**src/rtl/truth_table_sweeper.sv**
```systemverilog
// truth_table_sweeper
// Drives a 3-input combinational netlist through all 8 input rows, holds each row for
// SETTLE_CYCLES cycles, samples the netlist output and assembles the measured truth table
// in Cello order (row 000 in the MSB). The table is compared against EXPECTED at the end
// of the sweep. Any output change between the last two settle cycles of a row is flagged.
//
// Ports:
//   clk        clock, all state on the rising edge
//   rst_n      asynchronous active-low reset
//   start      sweep request, sampled only when idle
//   dut_in1    netlist input in1 (row bit 2)
//   dut_in2    netlist input in2 (row bit 1)
//   dut_in3    netlist input in3 (row bit 0)
//   dut_out    netlist output, synchronous to clk
//   busy       high while a sweep is in progress
//   done       one-cycle pulse when a sweep completes
//   table_out  measured truth table, bit (7-r) holds row r
//   glitch     sticky flag: output unstable at sample time in some row
//   pass       table_out == EXPECTED and no glitch; valid from done until next start
module truth_table_sweeper #(
  parameter int unsigned SETTLE_CYCLES = 4,
  parameter logic [7:0]  EXPECTED      = 8'hF6
) (
  input  logic       clk,
  input  logic       rst_n,
  input  logic       start,
  output logic       dut_in1,
  output logic       dut_in2,
  output logic       dut_in3,
  input  logic       dut_out,
  output logic       busy,
  output logic       done,
  output logic [7:0] table_out,
  output logic       glitch,
  output logic       pass
);

  if (SETTLE_CYCLES < 2 || SETTLE_CYCLES > 255) begin : gen_bad_settle
    $error("truth_table_sweeper: SETTLE_CYCLES must be in 2..255");
  end

  localparam logic [7:0] CntPrev   = 8'(SETTLE_CYCLES - 2);
  localparam logic [7:0] CntSample = 8'(SETTLE_CYCLES - 1);

  typedef enum logic {StIdle, StSweep} state_e;

  state_e     state_q, state_d;
  logic [2:0] row_q, row_d;
  logic [7:0] cnt_q, cnt_d;
  logic       prev_q, prev_d;
  logic [2:0] din_q, din_d;
  logic       done_q, done_d;
  logic [7:0] table_q, table_d;
  logic       glitch_q, glitch_d;
  logic       pass_q, pass_d;

  logic sample_now;
  logic last_row;

  assign sample_now = (state_q == StSweep) && (cnt_q == CntSample);
  assign last_row   = (row_q == 3'd7);

  // State register and datapath registers
  always_ff @(posedge clk or negedge rst_n) begin
    if (!rst_n) begin
      state_q  <= StIdle;
      row_q    <= 3'd0;
      cnt_q    <= 8'd0;
      prev_q   <= 1'b0;
      din_q    <= 3'd0;
      done_q   <= 1'b0;
      table_q  <= 8'h00;
      glitch_q <= 1'b0;
      pass_q   <= 1'b0;
    end else begin
      state_q  <= state_d;
      row_q    <= row_d;
      cnt_q    <= cnt_d;
      prev_q   <= prev_d;
      din_q    <= din_d;
      done_q   <= done_d;
      table_q  <= table_d;
      glitch_q <= glitch_d;
      pass_q   <= pass_d;
    end
  end

  // Next-state logic
  always_comb begin
    state_d = state_q;
    unique case (state_q)
      StIdle:  if (start) state_d = StSweep;
      StSweep: if (sample_now && last_row) state_d = StIdle;
      default: state_d = StIdle;
    endcase
  end

  // Datapath / registered-output next values
  always_comb begin
    row_d    = row_q;
    cnt_d    = cnt_q;
    prev_d   = prev_q;
    din_d    = din_q;
    done_d   = 1'b0;
    table_d  = table_q;
    glitch_d = glitch_q;
    pass_d   = pass_q;
    unique case (state_q)
      StIdle: begin
        if (start) begin
          row_d    = 3'd0;
          cnt_d    = 8'd0;
          din_d    = 3'd0;
          table_d  = 8'h00;
          glitch_d = 1'b0;
          pass_d   = 1'b0;
        end
      end
      StSweep: begin
        cnt_d = cnt_q + 8'd1;
        if (cnt_q == CntPrev) prev_d = dut_out;
        if (sample_now) begin
          // Cello order: row r lands in bit 7-r, i.e. the bitwise inverse of r
          table_d[~row_q] = dut_out;
          glitch_d        = glitch_q | (dut_out != prev_q);
          cnt_d           = 8'd0;
          if (last_row) begin
            row_d  = 3'd0;
            din_d  = 3'd0;
            done_d = 1'b1;
            pass_d = (table_d == EXPECTED) && !glitch_d;
          end else begin
            row_d = row_q + 3'd1;
            din_d = row_q + 3'd1;
          end
        end
      end
      default: ;
    endcase
  end

  assign dut_in1   = din_q[2];
  assign dut_in2   = din_q[1];
  assign dut_in3   = din_q[0];
  assign busy      = (state_q == StSweep);
  assign done      = done_q;
  assign table_out = table_q;
  assign glitch    = glitch_q;
  assign pass      = pass_q;

endmodule

```
**config.mk**
```make
export PLATFORM = ihp-sg13g2
export DESIGN_NAME = truth_table_sweeper
export DESIGN_NICKNAME = d
export VERILOG_FILES = /design/src/rtl/truth_table_sweeper.sv
export SDC_FILE = /design/constraint.sdc
export NUM_CORES = 1
export LEC_CHECK = 0
export BUFFER_PORTS_ARGS = -buffer_cell sg13g2_buf_2
export CAP_MARGIN = 40
export CORE_UTILIZATION = 52
export DETAILED_ROUTE_END_ITERATION = 10
export GPL_ROUTABILITY_DRIVEN = 0
export PLACE_DENSITY = 0.74
export SYNTH_ARGS = -nofsm -noshare
export SYNTH_HDL_FRONTEND = slang
export SYNTH_SLANG_ARGS = --single-unit
```
**constraint.sdc**
```tcl
create_clock -name clk -period 1 [get_ports clk]
set_input_delay 0.1 -clock clk [delete_from_list [all_inputs] [get_ports clk]]
set_output_delay 0.1 -clock clk [all_outputs]
set_load 0.03 [all_outputs]
```
**ihp-sg13g2_excerpts/config.mk**
```make
# Excerpt of ihp-sg13g2/config.mk
# A value set with ?= is a default, which the design's own settings replace.
export DONT_USE_CELLS += \
sg13g2_lgcp_1 \
sg13g2_sighold \
sg13g2_slgcp_1 \
sg13g2_dfrbp_2
export MIN_ROUTING_LAYER    ?= Metal2
export MAX_ROUTING_LAYER    ?= Metal5
```
**ihp-sg13g2_excerpts/tech.lef**
```lef
# Excerpt of ihp-sg13g2/lef/sg13g2_tech.lef
LAYER Metal1
  TYPE ROUTING ;
  DIRECTION HORIZONTAL ;
  PITCH 0.42 ;
  WIDTH 0.16 ;
END Metal1
LAYER Metal2
  TYPE ROUTING ;
  DIRECTION VERTICAL ;
  PITCH 0.48 ;
  WIDTH 0.20 ;
END Metal2
LAYER Metal3
  TYPE ROUTING ;
  DIRECTION HORIZONTAL ;
  PITCH 0.42 ;
  WIDTH 0.20 ;
END Metal3
LAYER Metal4
  TYPE ROUTING ;
  DIRECTION VERTICAL ;
  PITCH 0.48 ;
  WIDTH 0.20 ;
END Metal4
LAYER Metal5
  TYPE ROUTING ;
  DIRECTION HORIZONTAL ;
  PITCH 0.42 ;
  WIDTH 0.20 ;
END Metal5
# Excerpt of ihp-sg13g2/lef/sg13g2_stdcell.lef
SITE CoreSite
  CLASS CORE ;
  SIZE 0.48 BY 3.78 ;
END CoreSite
```
**ihp-sg13g2_excerpts/setRC.tcl**
```tcl
# Excerpt of ihp-sg13g2/setRC.tcl
# Resistance in kohm and capacitance in pF, per um of wire. Final timing uses extracted values instead.
set_layer_rc -layer Metal2 -resistance 2.53519E-03 -capacitance 1.69121E-04
set_layer_rc -layer Metal3 -resistance 1.54329E-03 -capacitance 1.82832E-04
set_layer_rc -layer Metal4 -resistance 6.31424E-04 -capacitance 1.66454E-04
set_layer_rc -layer Metal5 -resistance 6.84051E-04 -capacitance 8.57431E-05
set_wire_rc -signal -resistance 2.07259E-03 -capacitance 1.73072E-04
set_wire_rc -clock -resistance 2.48603E-03 -capacitance 1.44812E-04
```
**ihp-sg13g2_excerpts/cells.lib**
```liberty
/* Excerpt of the cell library that the flow read, with its values unchanged. Cells: for some kinds
   of gate, the type with the most total area after synthesis of the first run. Some cells of the
   worst setup path after layout of the first run are included. Some of that path's arcs have their
   delay table, with only the index points near the path's slews and loads. Everything else is left
   out. */
/* ihp-sg13g2/lib/sg13g2_stdcell_typ_1p20V_25C.lib */
library (sg13g2_stdcell_typ_1p20V_25C) {
  delay_model : table_lookup;
  capacitive_load_unit (1,pf);
  leakage_power_unit : "1pW";
  time_unit : "1ns";
  voltage_unit : "1V";
  nom_temperature : 25;
  nom_voltage : 1.2;
  operating_conditions (sg13g2_stdcell_typ_1p20V_25C) {
    process : 1;
    temperature : 25;
    voltage : 1.2;
  }
  lu_table_template (TIMING_DELAY_7x7ds1) {
    variable_1 : input_net_transition;
    variable_2 : total_output_net_capacitance;
  }
  cell (sg13g2_and4_2) {
    area : 16.3296;
    pin (X) {
      direction : "output";
      function : "(A*B*C*D)";
      timing () {
        related_pin : "B";
        timing_sense : positive_unate;
        timing_type : combinational;
        cell_rise (TIMING_DELAY_7x7ds1) {
          index_1 ("0.0966, 0.174");
          index_2 ("0.001, 0.0468, 0.078");
          values ( \
            "0.186775, 0.286222, 0.333966", \
            "0.213057, 0.31363, 0.361474" \
          );
        }
      }
    }
    pin (A) {
      direction : "input";
      capacitance : 0.00237367;
      rise_capacitance : 0.00236495;
      fall_capacitance : 0.0023824;
    }
    pin (B) {
      direction : "input";
      capacitance : 0.00249258;
      rise_capacitance : 0.00253172;
      fall_capacitance : 0.00245345;
    }
    pin (C) {
      direction : "input";
      capacitance : 0.00249039;
      rise_capacitance : 0.00253879;
      fall_capacitance : 0.00244199;
    }
    pin (D) {
      direction : "input";
      capacitance : 0.0024971;
      rise_capacitance : 0.00255491;
      fall_capacitance : 0.00243929;
    }
  }
  cell (sg13g2_buf_4) {
    area : 14.5152;
    pin (X) {
      direction : "output";
      function : "A";
      timing () {
        related_pin : "A";
        timing_sense : positive_unate;
        timing_type : combinational;
        cell_fall (TIMING_DELAY_7x7ds1) {
          index_1 ("0.0186, 0.0966");
          index_2 ("0.001, 0.0936");
          values ( \
            "0.0624446, 0.126646", \
            "0.0998451, 0.165055" \
          );
        }
      }
    }
    pin (A) {
      direction : "input";
      capacitance : 0.00370215;
      rise_capacitance : 0.0038592;
      fall_capacitance : 0.00354511;
    }
  }
  cell (sg13g2_dfrbpq_1) {
    area : 48.9888;
    cell_leakage_power : 510.516;
    pin (Q) {
      direction : "output";
      function : "IQ";
    }
    pin (CLK) {
      direction : "input";
      capacitance : 0.00276968;
      rise_capacitance : 0.00296935;
      fall_capacitance : 0.00253673;
    }
    pin (D) {
      direction : "input";
      capacitance : 0.00141962;
      rise_capacitance : 0.00140953;
      fall_capacitance : 0.00142972;
    }
    pin (RESET_B) {
      direction : "input";
      capacitance : 0.00508666;
      rise_capacitance : 0.00509659;
      fall_capacitance : 0.00507838;
    }
    ff (IQ,IQN) {
      clear : "RESET_B'";
      clocked_on : "CLK";
      next_state : "D";
    }
  }
  cell (sg13g2_dfrbpq_2) {
    area : 50.8032;
    pin (Q) {
      direction : "output";
      function : "IQ";
      timing () {
        related_pin : "CLK";
        timing_sense : non_unate;
        timing_type : rising_edge;
        cell_fall (TIMING_DELAY_7x7ds1) {
          index_1 ("0.0186, 0.0966, 0.174");
          index_2 ("0.001, 0.0468, 0.078");
          values ( \
            "0.166796, 0.229169, 0.264228", \
            "0.204373, 0.266674, 0.301771", \
            "0.229688, 0.291984, 0.327085" \
          );
        }
      }
    }
    pin (CLK) {
      direction : "input";
      capacitance : 0.00277906;
      rise_capacitance : 0.00297907;
      fall_capacitance : 0.00254571;
    }
    pin (D) {
      direction : "input";
      capacitance : 0.00142328;
      rise_capacitance : 0.00141333;
      fall_capacitance : 0.00143324;
    }
    pin (RESET_B) {
      direction : "input";
      capacitance : 0.00513072;
      rise_capacitance : 0.00514108;
      fall_capacitance : 0.00512209;
    }
    ff (IQ,IQN) {
      clear : "RESET_B'";
      clocked_on : "CLK";
      next_state : "D";
    }
  }
  cell (sg13g2_mux2_1) {
    area : 18.144;
    cell_leakage_power : 246.339;
    pin (X) {
      direction : "output";
      function : "(!S*A0)+(S*A1)";
    }
    pin (A0) {
      direction : "input";
      capacitance : 0.00278055;
      rise_capacitance : 0.00282301;
      fall_capacitance : 0.00273808;
    }
    pin (A1) {
      direction : "input";
      capacitance : 0.00288461;
      rise_capacitance : 0.0029269;
      fall_capacitance : 0.00284232;
    }
    pin (S) {
      direction : "input";
      capacitance : 0.00505031;
      rise_capacitance : 0.00509659;
      fall_capacitance : 0.00500403;
    }
  }
  cell (sg13g2_nand2_1) {
    area : 7.2576;
    cell_leakage_power : 81.2456;
    pin (Y) {
      direction : "output";
      function : "!(A*B)";
      timing () {
        related_pin : "A";
        timing_sense : negative_unate;
        timing_type : combinational;
        cell_fall (TIMING_DELAY_7x7ds1) {
          index_1 ("0.0186, 0.0966, 0.174");
          index_2 ("0.001, 0.0234");
          values ( \
            "0.0301493, 0.124142", \
            "0.0529312, 0.165599", \
            "0.0657727, 0.201198" \
          );
        }
      }
    }
    pin (A) {
      direction : "input";
      capacitance : 0.00288593;
      rise_capacitance : 0.00292764;
      fall_capacitance : 0.00284422;
    }
    pin (B) {
      direction : "input";
      capacitance : 0.00297812;
      rise_capacitance : 0.00309603;
      fall_capacitance : 0.0028602;
    }
  }
  cell (sg13g2_nor2_1) {
    area : 7.2576;
    cell_leakage_power : 82.9235;
    pin (Y) {
      direction : "output";
      function : "!(A+B)";
    }
    pin (A) {
      direction : "input";
      capacitance : 0.00304068;
      rise_capacitance : 0.00301218;
      fall_capacitance : 0.00306918;
    }
    pin (B) {
      direction : "input";
      capacitance : 0.00291906;
      rise_capacitance : 0.00299277;
      fall_capacitance : 0.00284534;
    }
  }
  cell (sg13g2_nor2_2) {
    area : 10.8864;
    pin (Y) {
      direction : "output";
      function : "!(A+B)";
      timing () {
        related_pin : "A";
        timing_sense : negative_unate;
        timing_type : combinational;
        cell_fall (TIMING_DELAY_7x7ds1) {
          index_1 ("0.0966, 0.174, 0.3294");
          index_2 ("0.001, 0.0234");
          values ( \
            "0.0488899, 0.091966", \
            "0.0630889, 0.119788", \
            "0.0821447, 0.160538" \
          );
        }
      }
    }
    pin (A) {
      direction : "input";
      capacitance : 0.00580332;
      rise_capacitance : 0.0057576;
      fall_capacitance : 0.00584904;
    }
    pin (B) {
      direction : "input";
      capacitance : 0.00560432;
      rise_capacitance : 0.00575112;
      fall_capacitance : 0.00545751;
    }
  }
  cell (sg13g2_nor4_2) {
    area : 21.7728;
    pin (Y) {
      direction : "output";
      function : "!(A+B+C+D)";
      timing () {
        related_pin : "A";
        timing_sense : negative_unate;
        timing_type : combinational;
        cell_rise (TIMING_DELAY_7x7ds1) {
          index_1 ("0.0186, 0.0966");
          index_2 ("0.001, 0.0468");
          values ( \
            "0.111204, 0.386114", \
            "0.13666, 0.41212" \
          );
        }
      }
    }
    pin (A) {
      direction : "input";
      capacitance : 0.00575888;
      rise_capacitance : 0.00569235;
      fall_capacitance : 0.0058254;
    }
    pin (B) {
      direction : "input";
      capacitance : 0.00571716;
      rise_capacitance : 0.00569981;
      fall_capacitance : 0.0057345;
    }
    pin (C) {
      direction : "input";
      capacitance : 0.00567206;
      rise_capacitance : 0.00570015;
      fall_capacitance : 0.00564397;
    }
    pin (D) {
      direction : "input";
      capacitance : 0.00553397;
      rise_capacitance : 0.00571868;
      fall_capacitance : 0.00534926;
    }
  }
  cell (sg13g2_o21ai_1) {
    area : 9.072;
    cell_leakage_power : 126.64;
    pin (Y) {
      direction : "output";
      function : "!((A1+A2)*B1)";
      timing () {
        related_pin : "A2";
        timing_sense : negative_unate;
        timing_type : combinational;
        cell_rise (TIMING_DELAY_7x7ds1) {
          index_1 ("0.0186, 0.0966, 0.174");
          index_2 ("0.001, 0.0234");
          values ( \
            "0.0584838, 0.216364", \
            "0.0878974, 0.251992", \
            "0.108542, 0.286795" \
          );
        }
      }
    }
    pin (A1) {
      direction : "input";
      capacitance : 0.00337155;
      rise_capacitance : 0.00346418;
      fall_capacitance : 0.00327892;
    }
    pin (A2) {
      direction : "input";
      capacitance : 0.0033406;
      rise_capacitance : 0.00352754;
      fall_capacitance : 0.00315366;
    }
    pin (B1) {
      direction : "input";
      capacitance : 0.00320963;
      rise_capacitance : 0.00329962;
      fall_capacitance : 0.00311964;
    }
  }
}
```
# Yosys cells after proc, flatten, opt, wreduce, memory -nomap -nowiden
# Index checks and enable logic that the tools add are counted.
op_classes:
  addsub: 2
  eq_ne: 8
  bitwise_logic: 3
  n_reduce_logical: 8
  mux: 24
  n_lt_le_gt_ge: 2
op_table:
  columns: ["cell", "count"]
  rows:
  - ["8-bit case mux with 2 select lines", 2]
  - ["8-bit two-way mux", 3]
  - ["8-bit by 2-bit equality test with 1-bit output (second input constant)", 2]
  - ["1-bit two-way mux", 10]
  - ["3-bit two-way mux", 3]
  - ["8-bit by 1-bit adder with 8-bit output (second input constant)", 1]
  - ["8-bit bitwise mux", 1]
  - ["8-bit equality test (second input constant)", 1]
  - ["1-bit case mux with 2 select lines", 3]
  - ["3-bit case mux with 2 select lines", 1]
  - ["1-bit logical AND", 4]
  - ["3-bit by 4-bit < comparator with 1-bit output (second input constant)", 1]
  - ["2-bit by 1-bit inequality test with 1-bit output (second input constant)", 2]
  - ["2-bit AND reduction", 2]
  - ["3-bit by 1-bit adder with 3-bit output (second input constant)", 1]
  - ["1-bit demux with 3-bit select", 1]
  - ["3-bit equality test (second input constant)", 1]
  - ["3-bit by 1-bit greater-or-equal comparator with 1-bit output (second input constant)", 1]
  - ["3-bit NOT", 1]
  - ["3-bit AND reduction", 1]
  - ["2-bit inequality test (second input constant)", 1]
  - ["1-bit zero test", 1]
  - ["1-bit inequality test", 1]
  - ["1-bit NOT", 1]
  - ["1-bit OR", 1]
word_totals:
  word_cells: 55
  input_bits: 4
  ff_bits: 24

# Depth between registers and ports, before layout
# Gate-level depths: netlist of the first run.
logic_depth:
  ltp_word: 11
  ltp_mapped: 6
  mapped_depth_nobuf: 5

# Worst setup path before layout of the first run
# No wires, ideal clock.
synth_path:
  kind: "reg2reg"
  from: "register, netlist name din_q[2]"
  to: "register pass_q (netlist: pass)"
  setup_time_ns: 0.128
  stages_incl_launch_ff: 7
  arrival_time_ns: 0.943
  path_slack_ns: -0.071
  t_required_ns: 0.872
  cell_sequence: "dfrbpq_1 buf_1 nand3b_1 a21oi_1 a221oi_1 or3_1 o21ai_1"
synth_rtl:
  columns: ["item", "line", "text"]
  rows:
  - ["end signal: assignment", "84", "pass_q <= pass_d;"]
  - ["end: declaration", "55", "logic pass_q, pass_d;"]

# Final worst setup path of the first run
layout_path:
  from: "register cnt_q[4]"
  to: "register table_q[2] (netlist: table_out[2])"
layout_via:
  elab_chain_cells: 4
layout_rtl:
  columns: ["item", "line", "text"]
  rows:
  - ["start: declaration", "49", "logic [7:0] cnt_q, cnt_d;"]
  - ["start signal: assignment", "78", "cnt_q <= cnt_d;"]
  - ["8-bit by 2-bit equality test with 1-bit output", "60", "assign sample_now = (state_q == StSweep) && (cnt_q == CntSample);"]
  - ["1-bit logical AND", "60", null]
  - ["2-bit by 1-bit inequality test with 1-bit output (no line)", null, null]
  - ["2-bit AND reduction (no line)", null, null]
  - ["end signal: assignment", "82", "table_q <= table_d;"]
  - ["end: declaration", "53", "logic [7:0] table_q, table_d;"]
# No other way between the ends.
# A chain may end at the register's enable or synchronous reset.

# Use of the excerpt's cells after synthesis of the first run
synth_cells_by_type:
  columns: ["cell", "count", "area_um2"]
  rows:
  - ["dfrbpq_1", 24, 1175.7]
  - ["o21ai_1", 23, 208.7]
  - ["nand2_1", 20, 145.2]
  - ["mux2_1", 6, 108.9]
  - ["nor2_1", 10, 72.6]
  - ["nor2_2", 3, 32.7]
  - ["nor4_2", 1, 21.8]
  - ["types not in the excerpt (22)", 71, 754.8]
  - ["total", 158, 2520.2]

# Slew, load and delay along the final worst setup path of the first run
# Extracted parasitics: loads include the wires, and delays are computed at the effective capacitance, not at the whole load.
layout_launch:
  kind: "reg2reg"
  launch_clk_at_ns: 0.1930
layout_arcs:
  columns: ["cell", "arc", "edge_in_out", "input_wire_delay_ns", "in_slew_ns", "load_pF", "cell_delay_ns"]
  rows:
  - ["dfrbpq_2", "CLK->Q", "rise->fall", 0.0000, 0.0633, 0.0089, 0.1990]
  - ["nor4_2", "A->Y", "fall->rise", 0.0000, 0.0276, 0.0063, 0.1460]
  - ["and4_2", "B->X", "rise->rise", 0.0001, 0.1143, 0.0308, 0.2575]
  - ["nor2_2", "A->Y", "rise->fall", 0.0003, 0.0969, 0.0140, 0.0738]
  - ["buf_4", "A->X", "fall->fall", 0.0002, 0.0470, 0.0226, 0.0910]
  - ["o21ai_1", "A2->Y", "fall->rise", 0.0003, 0.0318, 0.0062, 0.1001]
  - ["nand2_1", "A->Y", "rise->fall", 0.0001, 0.0959, 0.0025, 0.0601]
layout_path_end:
  arrival_time_ns: 1.1215
  t_required_ns: 1.0813
  path_slack_ns: -0.0402

==> results.cfg, run 1 <==
[cells_and_area]
n_antenna_cell = 0
nets = 230
syn_to_final_growth_pct = 22.8
finalCoreUtilization_pct = 65.8
drive_gt1_share_pct = 24.6
layout_commonest_cell = buf_1
mostFrequentLayoutCells = buf_1, buf_2, o21ai_1
stdcell_area_um2 = 3090

[route]
first_pass_iters = 4
routed_wl_mm = 5.00
wl_per_cell_um = 22.3
drt-initial-drc-count = 128
dr_total_vias = 1369
drc_errors = 0
ant_nets = 0
viasPerCell = 6.11

[place]
place_hpwl_mm = 3.94
port_buffers = 18
placed_cell_area_um2 = 2940

[yosys]
synth_cell_types = 29
syn_area_um2 = 2520
synth_warnings = 1
syn-instance-count = 158
yosysSeqAreaShare_pct = 46.7
yosys_register_bits = 24
syn_area_per_cell_um2 = 16.0
syn_nets = 162

[cts]
cts_sinks = 24
path_clk_slew_ps = 60
cts_tree = done
htreeDepth = 2
clk-insertion-delay-late_ps = 200
root_buffer = buf_2
cts_buffer_depth = 2
cts_buffers = 5

[setup_path]
start_kind = flip-flop
worstPathMaxFanout = 6
cp.required_ps = 1080
cp.arrival_ps = 1120
path_class = flip-flop to flip-flop
cp-end-kind = flip-flop

[job]
max_cap_violations = 0

[grt]
antenna_found_initial = 0
grt_overflow = 0
grt_usage_pct = 6.81
grt_max_degree = 9
grt_pass1_wl_mm = 8.22
grt_pass1_vias = 1340

[floorplan]
start_util_pct = 53.6
std_cell_rows = 18
die_x_um = 105
nWellTaps = 0
die_area_um2 = 10900
ios = 19
fp.dieH_um = 105
core_area_um2 = 4700

[timing]
finalCritPeriodShare_pct = 104
fmax_mhz = 961
rsz0062_at_grt = true
drv_fanout = 0
setup_viol = 14
clock_skew_ps = 7.60
fin_crit_ps = 1040
worst_pin_slew_ps = 234
worst_slack_ps = -40.2
timing.final.max_slew_violations = 0
hold_ws_ps = 102
maxSlewHeadroom_pct = 90.7
hold_viol = 0

[min_path]
hp-class = primary input to async pin

[outcome]
outcome = finished, violations left
violations = negative setup slack

[pwr]
power_density_nw_per_um2 = 1180
leakagePower_nw = 115
ir_drop_mv = 12.3
[flip-flops by register name, summed over array words and instances, names as in the netlist]
| register | cells |
|---|---|
| prev_q | 1 |
| cnt_q | 8 |
| glitch | 1 |
| din_q | 3 |
| pass | 1 |
| table_out | 8 |
| done | 1 |
| busy | 1 |
[layout make-up]
| cell class | instances | area [um^2] |
|---|---|---|
| sequential | 24 | 1190 |
| multi-input combinational | 120 | 1230 |
| inverter | 8 | 43.5 |
| clock buffer | 5 | 45.4 |
| timing repair buffer | 67 | 584 |
| fill | 262 | 1610 |
[final timing paths]
check	endpoint	depth (start not counted)	slack (ps)	startpoint
min in group clk	table_out[6]	3	140	dut_out
max in group asynchronous	pass	2	600	rst_n
hold reg to reg	pass	2	300	pass
setup / recovery	table_out[2]	6	-40	cnt_q[4]
setup reg to reg	table_out[2]	6	-40	cnt_q[4]
hold / removal	din_q[0]	1	100	rst_n
[timing repair]
action	CTS	global route
pin swaps	7	6
hold endpoints to repair	0	0
setup buffers	7	0
endpoints found under the setup margin	14	20
gates resized for setup	7	7
hold buffers	0	0
[where the power goes]
part | internal, W | switching (W)
logic | 0.000644 | 0.000781
clock network | 0.000100 | 0.000184
registers | 0.00177 | 0.000188
total | 0.00251 | 0.00115
[metrics by stage]
stage               total power (W)  setup slack [ps]  TNS, ps  std cells
floorplan                   0.00287             -6.35    -6.35        158
global placement            0.00326             -28.9     -118        212
detailed placement          0.00333             -53.8     -405        212
CTS                         0.00363             -29.6     -165        224
global route                0.00387              -112    -1530        224
finish                      0.00366             -40.2     -308        224
[cell usage after synthesis]
| library cell | count | share of area [%] |
|---|---|---|
| dfrbpq_1 | 24 | 47 |
| o21ai_1 | 23 | 8.3 |
| nand2_1 | 20 | 5.8 |
| nand3_1 | 10 | 3.6 |
| nor2_1 | 10 | 2.9 |
| inv_1 | 8 | 1.7 |
| and2_1 | 7 | 2.5 |
| a21oi_1 | 6 | 2.2 |
| mux2_1 | 6 | 4.3 |
| nand3b_1 | 5 | 2.5 |
| nand4_1 | 5 | 2.2 |
| xnor2_1 | 5 | 2.9 |
| buf_1 | 3 | 0.86 |
| buf_8 | 3 | 2.8 |
| nor2_2 | 3 | 1.3 |
| nor2b_1 | 3 | 1.1 |
| and2_2 | 2 | 0.86 |
| nor3_1 | 2 | 0.72 |
| or2_1 | 2 | 0.72 |
| xor2_1 | 2 | 1.2 |
| a21oi_2 | 1 | 0.58 |
| a221oi_1 | 1 | 0.58 |
| a22oi_1 | 1 | 0.43 |
| and3_1 | 1 | 0.50 |
| and4_1 | 1 | 0.58 |
| nand2b_1 | 1 | 0.36 |
| nor3_2 | 1 | 0.65 |
| nor4_2 | 1 | 0.86 |
| or3_1 | 1 | 0.50 |
[cells by family (layout without fill, tap and decap cells)]
family | after synthesis | count (layout) | share of synthesized area (%)
muxes | 6 | 6 | 4.32
xor gates and xnor gates | 7 | 7 | 4.03
and+or+nand+nor | 75 | 75 | 27.6
buffers and inverters | 14 | 80 | 5.40
DFF | 24 | 24 | 46.7
AOI/OAI and AO/OA | 32 | 32 | 12.0
[metal layers]
metal	vias to the layer above	track usage (%)	share of wire, %	wire (um)
Metal5	-	0	0.32	16
Metal2	618	18.9	55	2740
Metal3	53	9.39	40	1990
Metal4	2	0.271	5.0	250
Metal1	696	-	-	-
[worst max-delay path, cell delays in order, from the launching register on]
cell and delay [ps]:
dfrbpq_2 200, nor4_2 150, and4_2 260, nor2_2 70, buf_4 90, o21ai_1 100
nand2_1 60
No activity file was read; power rests on OpenSTA's default activity.
==> inputs of run 2 (changes only) <==
Settings changed: BUFFER_PORTS_ARGS -buffer_cell sg13g2_buf_2 to default, CORE_UTILIZATION 52 to 56, DONT_BUFFER_PORTS from default to 1.
==> run 2 against run 1 <==
Against the previous run: the run still ends with negative setup slack unresolved; clock power rose by 18%; global-route usage about the same; first-iteration DRC count decreased by 6.3%; worst hold slack worse by 76 ps; routed wire length fell by 1.0%; critical path type unchanged; clock-buffer cell count increased by 3; sequential share of layout area increased by 0.57 points; core utilization increased by 5.3 points; combinational power is essentially flat; critical endpoint is now table_out[7].
==> results.cfg, run 2 (synthesis gave the netlist of run 1 again) <==
[timing]
rsz0062_at_grt = true
fmax_mhz = 939
worst_pin_slew_ps = 245
timing.final.max_slew_violations = 0
setup_viol = 15
hold_ws_ps = 25.8
clock_skew_ps = 8.79
fin_crit_ps = 1060
maxSlewHeadroom_pct = 90.2
finalCritPeriodShare_pct = 106
worst_slack_ps = -64.9
drv_fanout = 0
hold_viol = 0

[setup_path]
cp.required_ps = 1080
worstPathMaxFanout = 7
path_class = flip-flop to flip-flop
r2r_slack_ps = -60
cp.arrival_ps = 1140
start_kind = flip-flop
cp-end-kind = flip-flop

[cts]
clk-insertion-delay-late_ps = 200
root_buffer = buf_2
cts_tree = done
cts_sinks = 24
cts_buffers = 5
htreeDepth = 2
path_clk_slew_ps = 70
cts_buffer_depth = 2

[route]
ant_nets = 0
drt-initial-drc-count = 120
wl_per_cell_um = 22.7
first_pass_iters = 4
drc_errors = 0
routed_wl_mm = 4.95
dr_total_vias = 1300
viasPerCell = 5.96

[floorplan]
core_area_um2 = 4290
std_cell_rows = 17
fp.dieH_um = 102
nWellTaps = 0
die_x_um = 102
start_util_pct = 58.8
die_area_um2 = 10400
ios = 19

[cells_and_area]
layout_commonest_cell = buf_1
mostFrequentLayoutCells = buf_1, o21ai_1, nand2_1, dfrbpq_1, buf_2
syn_to_final_growth_pct = 21.0
nets = 221
finalCoreUtilization_pct = 71.1
n_antenna_cell = 0
fillers = 198
drive_gt1_share_pct = 17.4
layout.cells.non_filler = 218

[place]
port_buffers = 0
dp_cells = 195
place_hpwl_mm = 3.58
dp_slack_ps = -104

[grt]
grt_busiest_layer = Metal2
grtUsagemetal2_pct = 17.4
grt_max_degree = 14
use_metal3_pct = 10.8
grt_pass1_wl_mm = 7.84
antenna_found_initial = 0
gr-usage-metal4_pct = 0
grt_pass1_vias = 1300
grt_usage_pct = 6.81
grt_overflow = 0

[min_path]
hp-class = primary input to flip-flop

[outcome]
outcome = finished, violations left
violations = negative setup slack

[pwr]
power_density_nw_per_um2 = 1200
ir_drop_mv = 15.7
leakagePower_nw = 96.1

[job]
max_cap_violations = 0
run 2: cell types whose count changed in the layout (fill, tap and decap cells not counted), moves of 2 or more:
cell	previous run	this run
buf_2	29	13
buf_1	38	46
buf_4	3	1
dlygate4sd3_1	0	3
run 2: path summary, 6_finish.rpt:
check	startpoint	endpoint	cells after the start
min	dut_out	table_out[3]	2
max reg2reg	cnt_q[1]	table_out[7]	5
max	cnt_q[1]	table_out[7]	5
max in group asynchronous	rst_n	cnt_q[0]	2
min reg2reg	din_q[0]	din_q[0]	1
min in group asynchronous	rst_n	table_out[0]	1
run 2: worst max-delay path, stage by stage, from the launching register on:
cell	delay (ps)
dfrbpq_1	250
and2_2	150
and4_2	230
buf_8	100
nand3_1	100
o21ai_1	110
run 2: report_power, final:
group | internal [W] | switching, W | total, W
combinational | 0.000609 | 0.000791 | 0.00140
sequential | 0.00176 | 0.000175 | 0.00194
clock | 0.000134 | 0.000201 | 0.000335
total | 0.00251 | 0.00117 | 0.00367
run 2: per-layer routing:
layer	vias to the layer above	share of wire (%)	routed length, um
Metal5	-	0	0
Metal3	33	44	2190
Metal2	585	53	2610
Metal1	682	-	-
Metal4	0	3.0	147
run 2: final cells by class:
class / instances / area (um^2) / area share, %
Clock buffer: 8 / 67.1 / 2.20
Inverter: 8 / 43.5 / 1.43
Multi-Input combinational cell: 120 / 1230 / 40.4
Sequential cell: 24 / 1190 / 38.9
Timing Repair Buffer: 58 / 519 / 17.0
run 2: repair_timing:
| item | CTS | global route |
|---|---|---|
| pin swaps | 14 | 9 |
| hold buffers | 3 | 0 |
| setup buffers | 6 | 5 |
| endpoints found under the setup margin | 13 | 20 |
| hold endpoints to repair | 14 | 0 |
| gates cloned | 0 | 0 |
| gates resized for setup | 10 | 6 |
run 2: stage by stage:
| step | cell area [um^2] | power (W) | setup TNS (ps) |
|---|---|---|---|
| detailed placement | 2770 | 0.00320 | -674 |
| floorplan | 2540 | 0.00287 | -6.35 |
| finish | 3050 | 0.00367 | -584 |
| global route | 3050 | 0.00387 | -1750 |
| CTS | 2980 | 0.00357 | -564 |
| global placement | 2770 | 0.00316 | -246 |
==> inputs of run 3 (changes only) <==
Settings changed: CELL_PAD_IN_SITES_DETAIL_PLACEMENT from default to 2, CELL_PAD_IN_SITES_GLOBAL_PLACEMENT from default to 2, CORE_MARGIN from default to 20, CORE_UTILIZATION 56 to 37.
==> run 3 against run 2 <==
Against the previous run: the run ends with max-fanout violations, negative setup slack unresolved; total power grew 4.6%; register-to-register slack barely moved; sequential share of layout area fell by 0.79 points; largest power group unchanged; worst hold slack improved by 0.77 ps.
==> results.cfg, run 3 (synthesis gave the netlist of run 1 again) <==
[place]
dp_cells = 203
place_hpwl_mm = 4.68
port_buffers = 0
placed_cell_area_um2 = 2840

[timing]
setup_viol = 13
fin_crit_ps = 1060
finalCritPeriodShare_pct = 106
worst_slack_ps = -58.3
maxSlewHeadroom_pct = 81.3
clock_skew_ps = 3.87
hold_viol = 0
timing.final.max_slew_violations = 0
drv_fanout = 1
rsz0062_at_grt = true
fmax_mhz = 945
worst_pin_slew_ps = 468

[outcome]
violations = max-fanout violations, negative setup slack
outcome = finished, violations left

[setup_path]
cp-end-kind = flip-flop
start_kind = flip-flop
cp.arrival_ps = 1130
cp.required_ps = 1070
path_class = flip-flop to flip-flop
worstPathMaxFanout = 5

[floorplan]
die_area_um2 = 15000
start_util_pct = 38.7
die_x_um = 123
core_area_um2 = 6520
ios = 19
nWellTaps = 0
std_cell_rows = 21
fp.dieH_um = 123

[cts]
root_buffer = buf_4
clk-insertion-delay-late_ps = 200
cts_sinks = 24
cts_tree = done
cts_buffers = 5
cts_buffer_depth = 2
htreeDepth = 2
path_clk_slew_ps = 50

[pwr]
ir_drop_mv = 9.36
leakagePower_nw = 223
power_density_nw_per_um2 = 1240

[grt]
grt_overflow = 0
grt_max_degree = 25
grt_usage_pct = 5.61
antenna_found_initial = 0
grt_pass1_vias = 1436
grt_pass1_wl_mm = 9.57

[cells_and_area]
syn_to_final_growth_pct = 23.3
layout_commonest_cell = buf_1
n_antenna_cell = 0
stdcell_area_um2 = 3110
nets = 219
layout.cells.non_filler = 216
mostFrequentLayoutCells = buf_1, o21ai_1, dfrbpq_1
drive_gt1_share_pct = 20.4

[route]
ant_nets = 0
viasPerCell = 6.28
drc_errors = 0
drt-initial-drc-count = 69
first_pass_iters = 4
routed_wl_mm = 6.25
wl_per_cell_um = 28.9
dr_total_vias = 1357

[job]
max_cap_violations = 0

[min_path]
hp-class = primary input to flip-flop
-- run 3: critical path, stage by stage, from the launching register on --
cell,delay (ps)
dfrbpq_2,190
nor4_2,150
and4_2,260
buf_8,110
nand3_1,110
o21ai_1,110
-- run 3: area by class of cell --
| type | count | area, um^2 |
|---|---|---|
| fill | 427 | 3410 |
| multi-input combinational | 120 | 1260 |
| sequential | 24 | 1180 |
| timing repair buffer | 56 | 528 |
| clock buffer | 8 | 94.3 |
| inverter | 8 | 43.5 |
-- run 3: where the power goes --
group          internal (W)  switching (W)
sequential          0.00177       0.000196
combinational      0.000605       0.000822
clock              0.000219       0.000231
-- run 3: path summary, 6_finish.rpt --
kind | start | to | slack (ps) | cells past startpoint
min in group asynchronous | rst_n | din_q[1] | 610 | 1
max | cnt_q[2] | table_out[3] | -60 | 5
min reg2reg | table_out[5] | table_out[5] | 330 | 2
min | dut_out | table_out[6] | 30 | 2
max reg2reg | cnt_q[2] | table_out[3] | -60 | 5
max in group asynchronous | rst_n | cnt_q[1] | 170 | 1
-- run 3: repair_timing --
| item | in CTS | in global routing |
|---|---|---|
| endpoints found under the hold margin | 0 | 17 |
| resized for setup | 11 | 11 |
| endpoints found under the setup margin | 16 | 20 |
| hold buffers | 0 | 3 |
| setup buffers | 2 | 0 |
| pin swaps | 13 | 7 |
-- run 3: metrics by stage --
step / power [W] / util (%) / worst slack [ps] / TNS, ps / hold slack [ps]
after global routing: 0.00407 / 47.7 / -133 / -1460 / 25.5
final: 0.00384 / 47.7 / -58.3 / -430 / 26.6
after global placement: 0.00321 / 43.6 / -37.4 / -207 / 204
after CTS: 0.00379 / 46.0 / -49.0 / -343 / 0.580
after detailed placement: 0.00331 / 43.6 / -98.0 / -847 / 213
after floorplan: 0.00287 / - / -6.35 / -6.35 / 197
-- run 3: metal layers --
layer,global-route usage [%],wire (um),vias up
Metal1,-,-,681
Metal2,15.7,3630,651
Metal4,0,131,0
Metal3,7.80,2480,25
Metal5,0,0,-
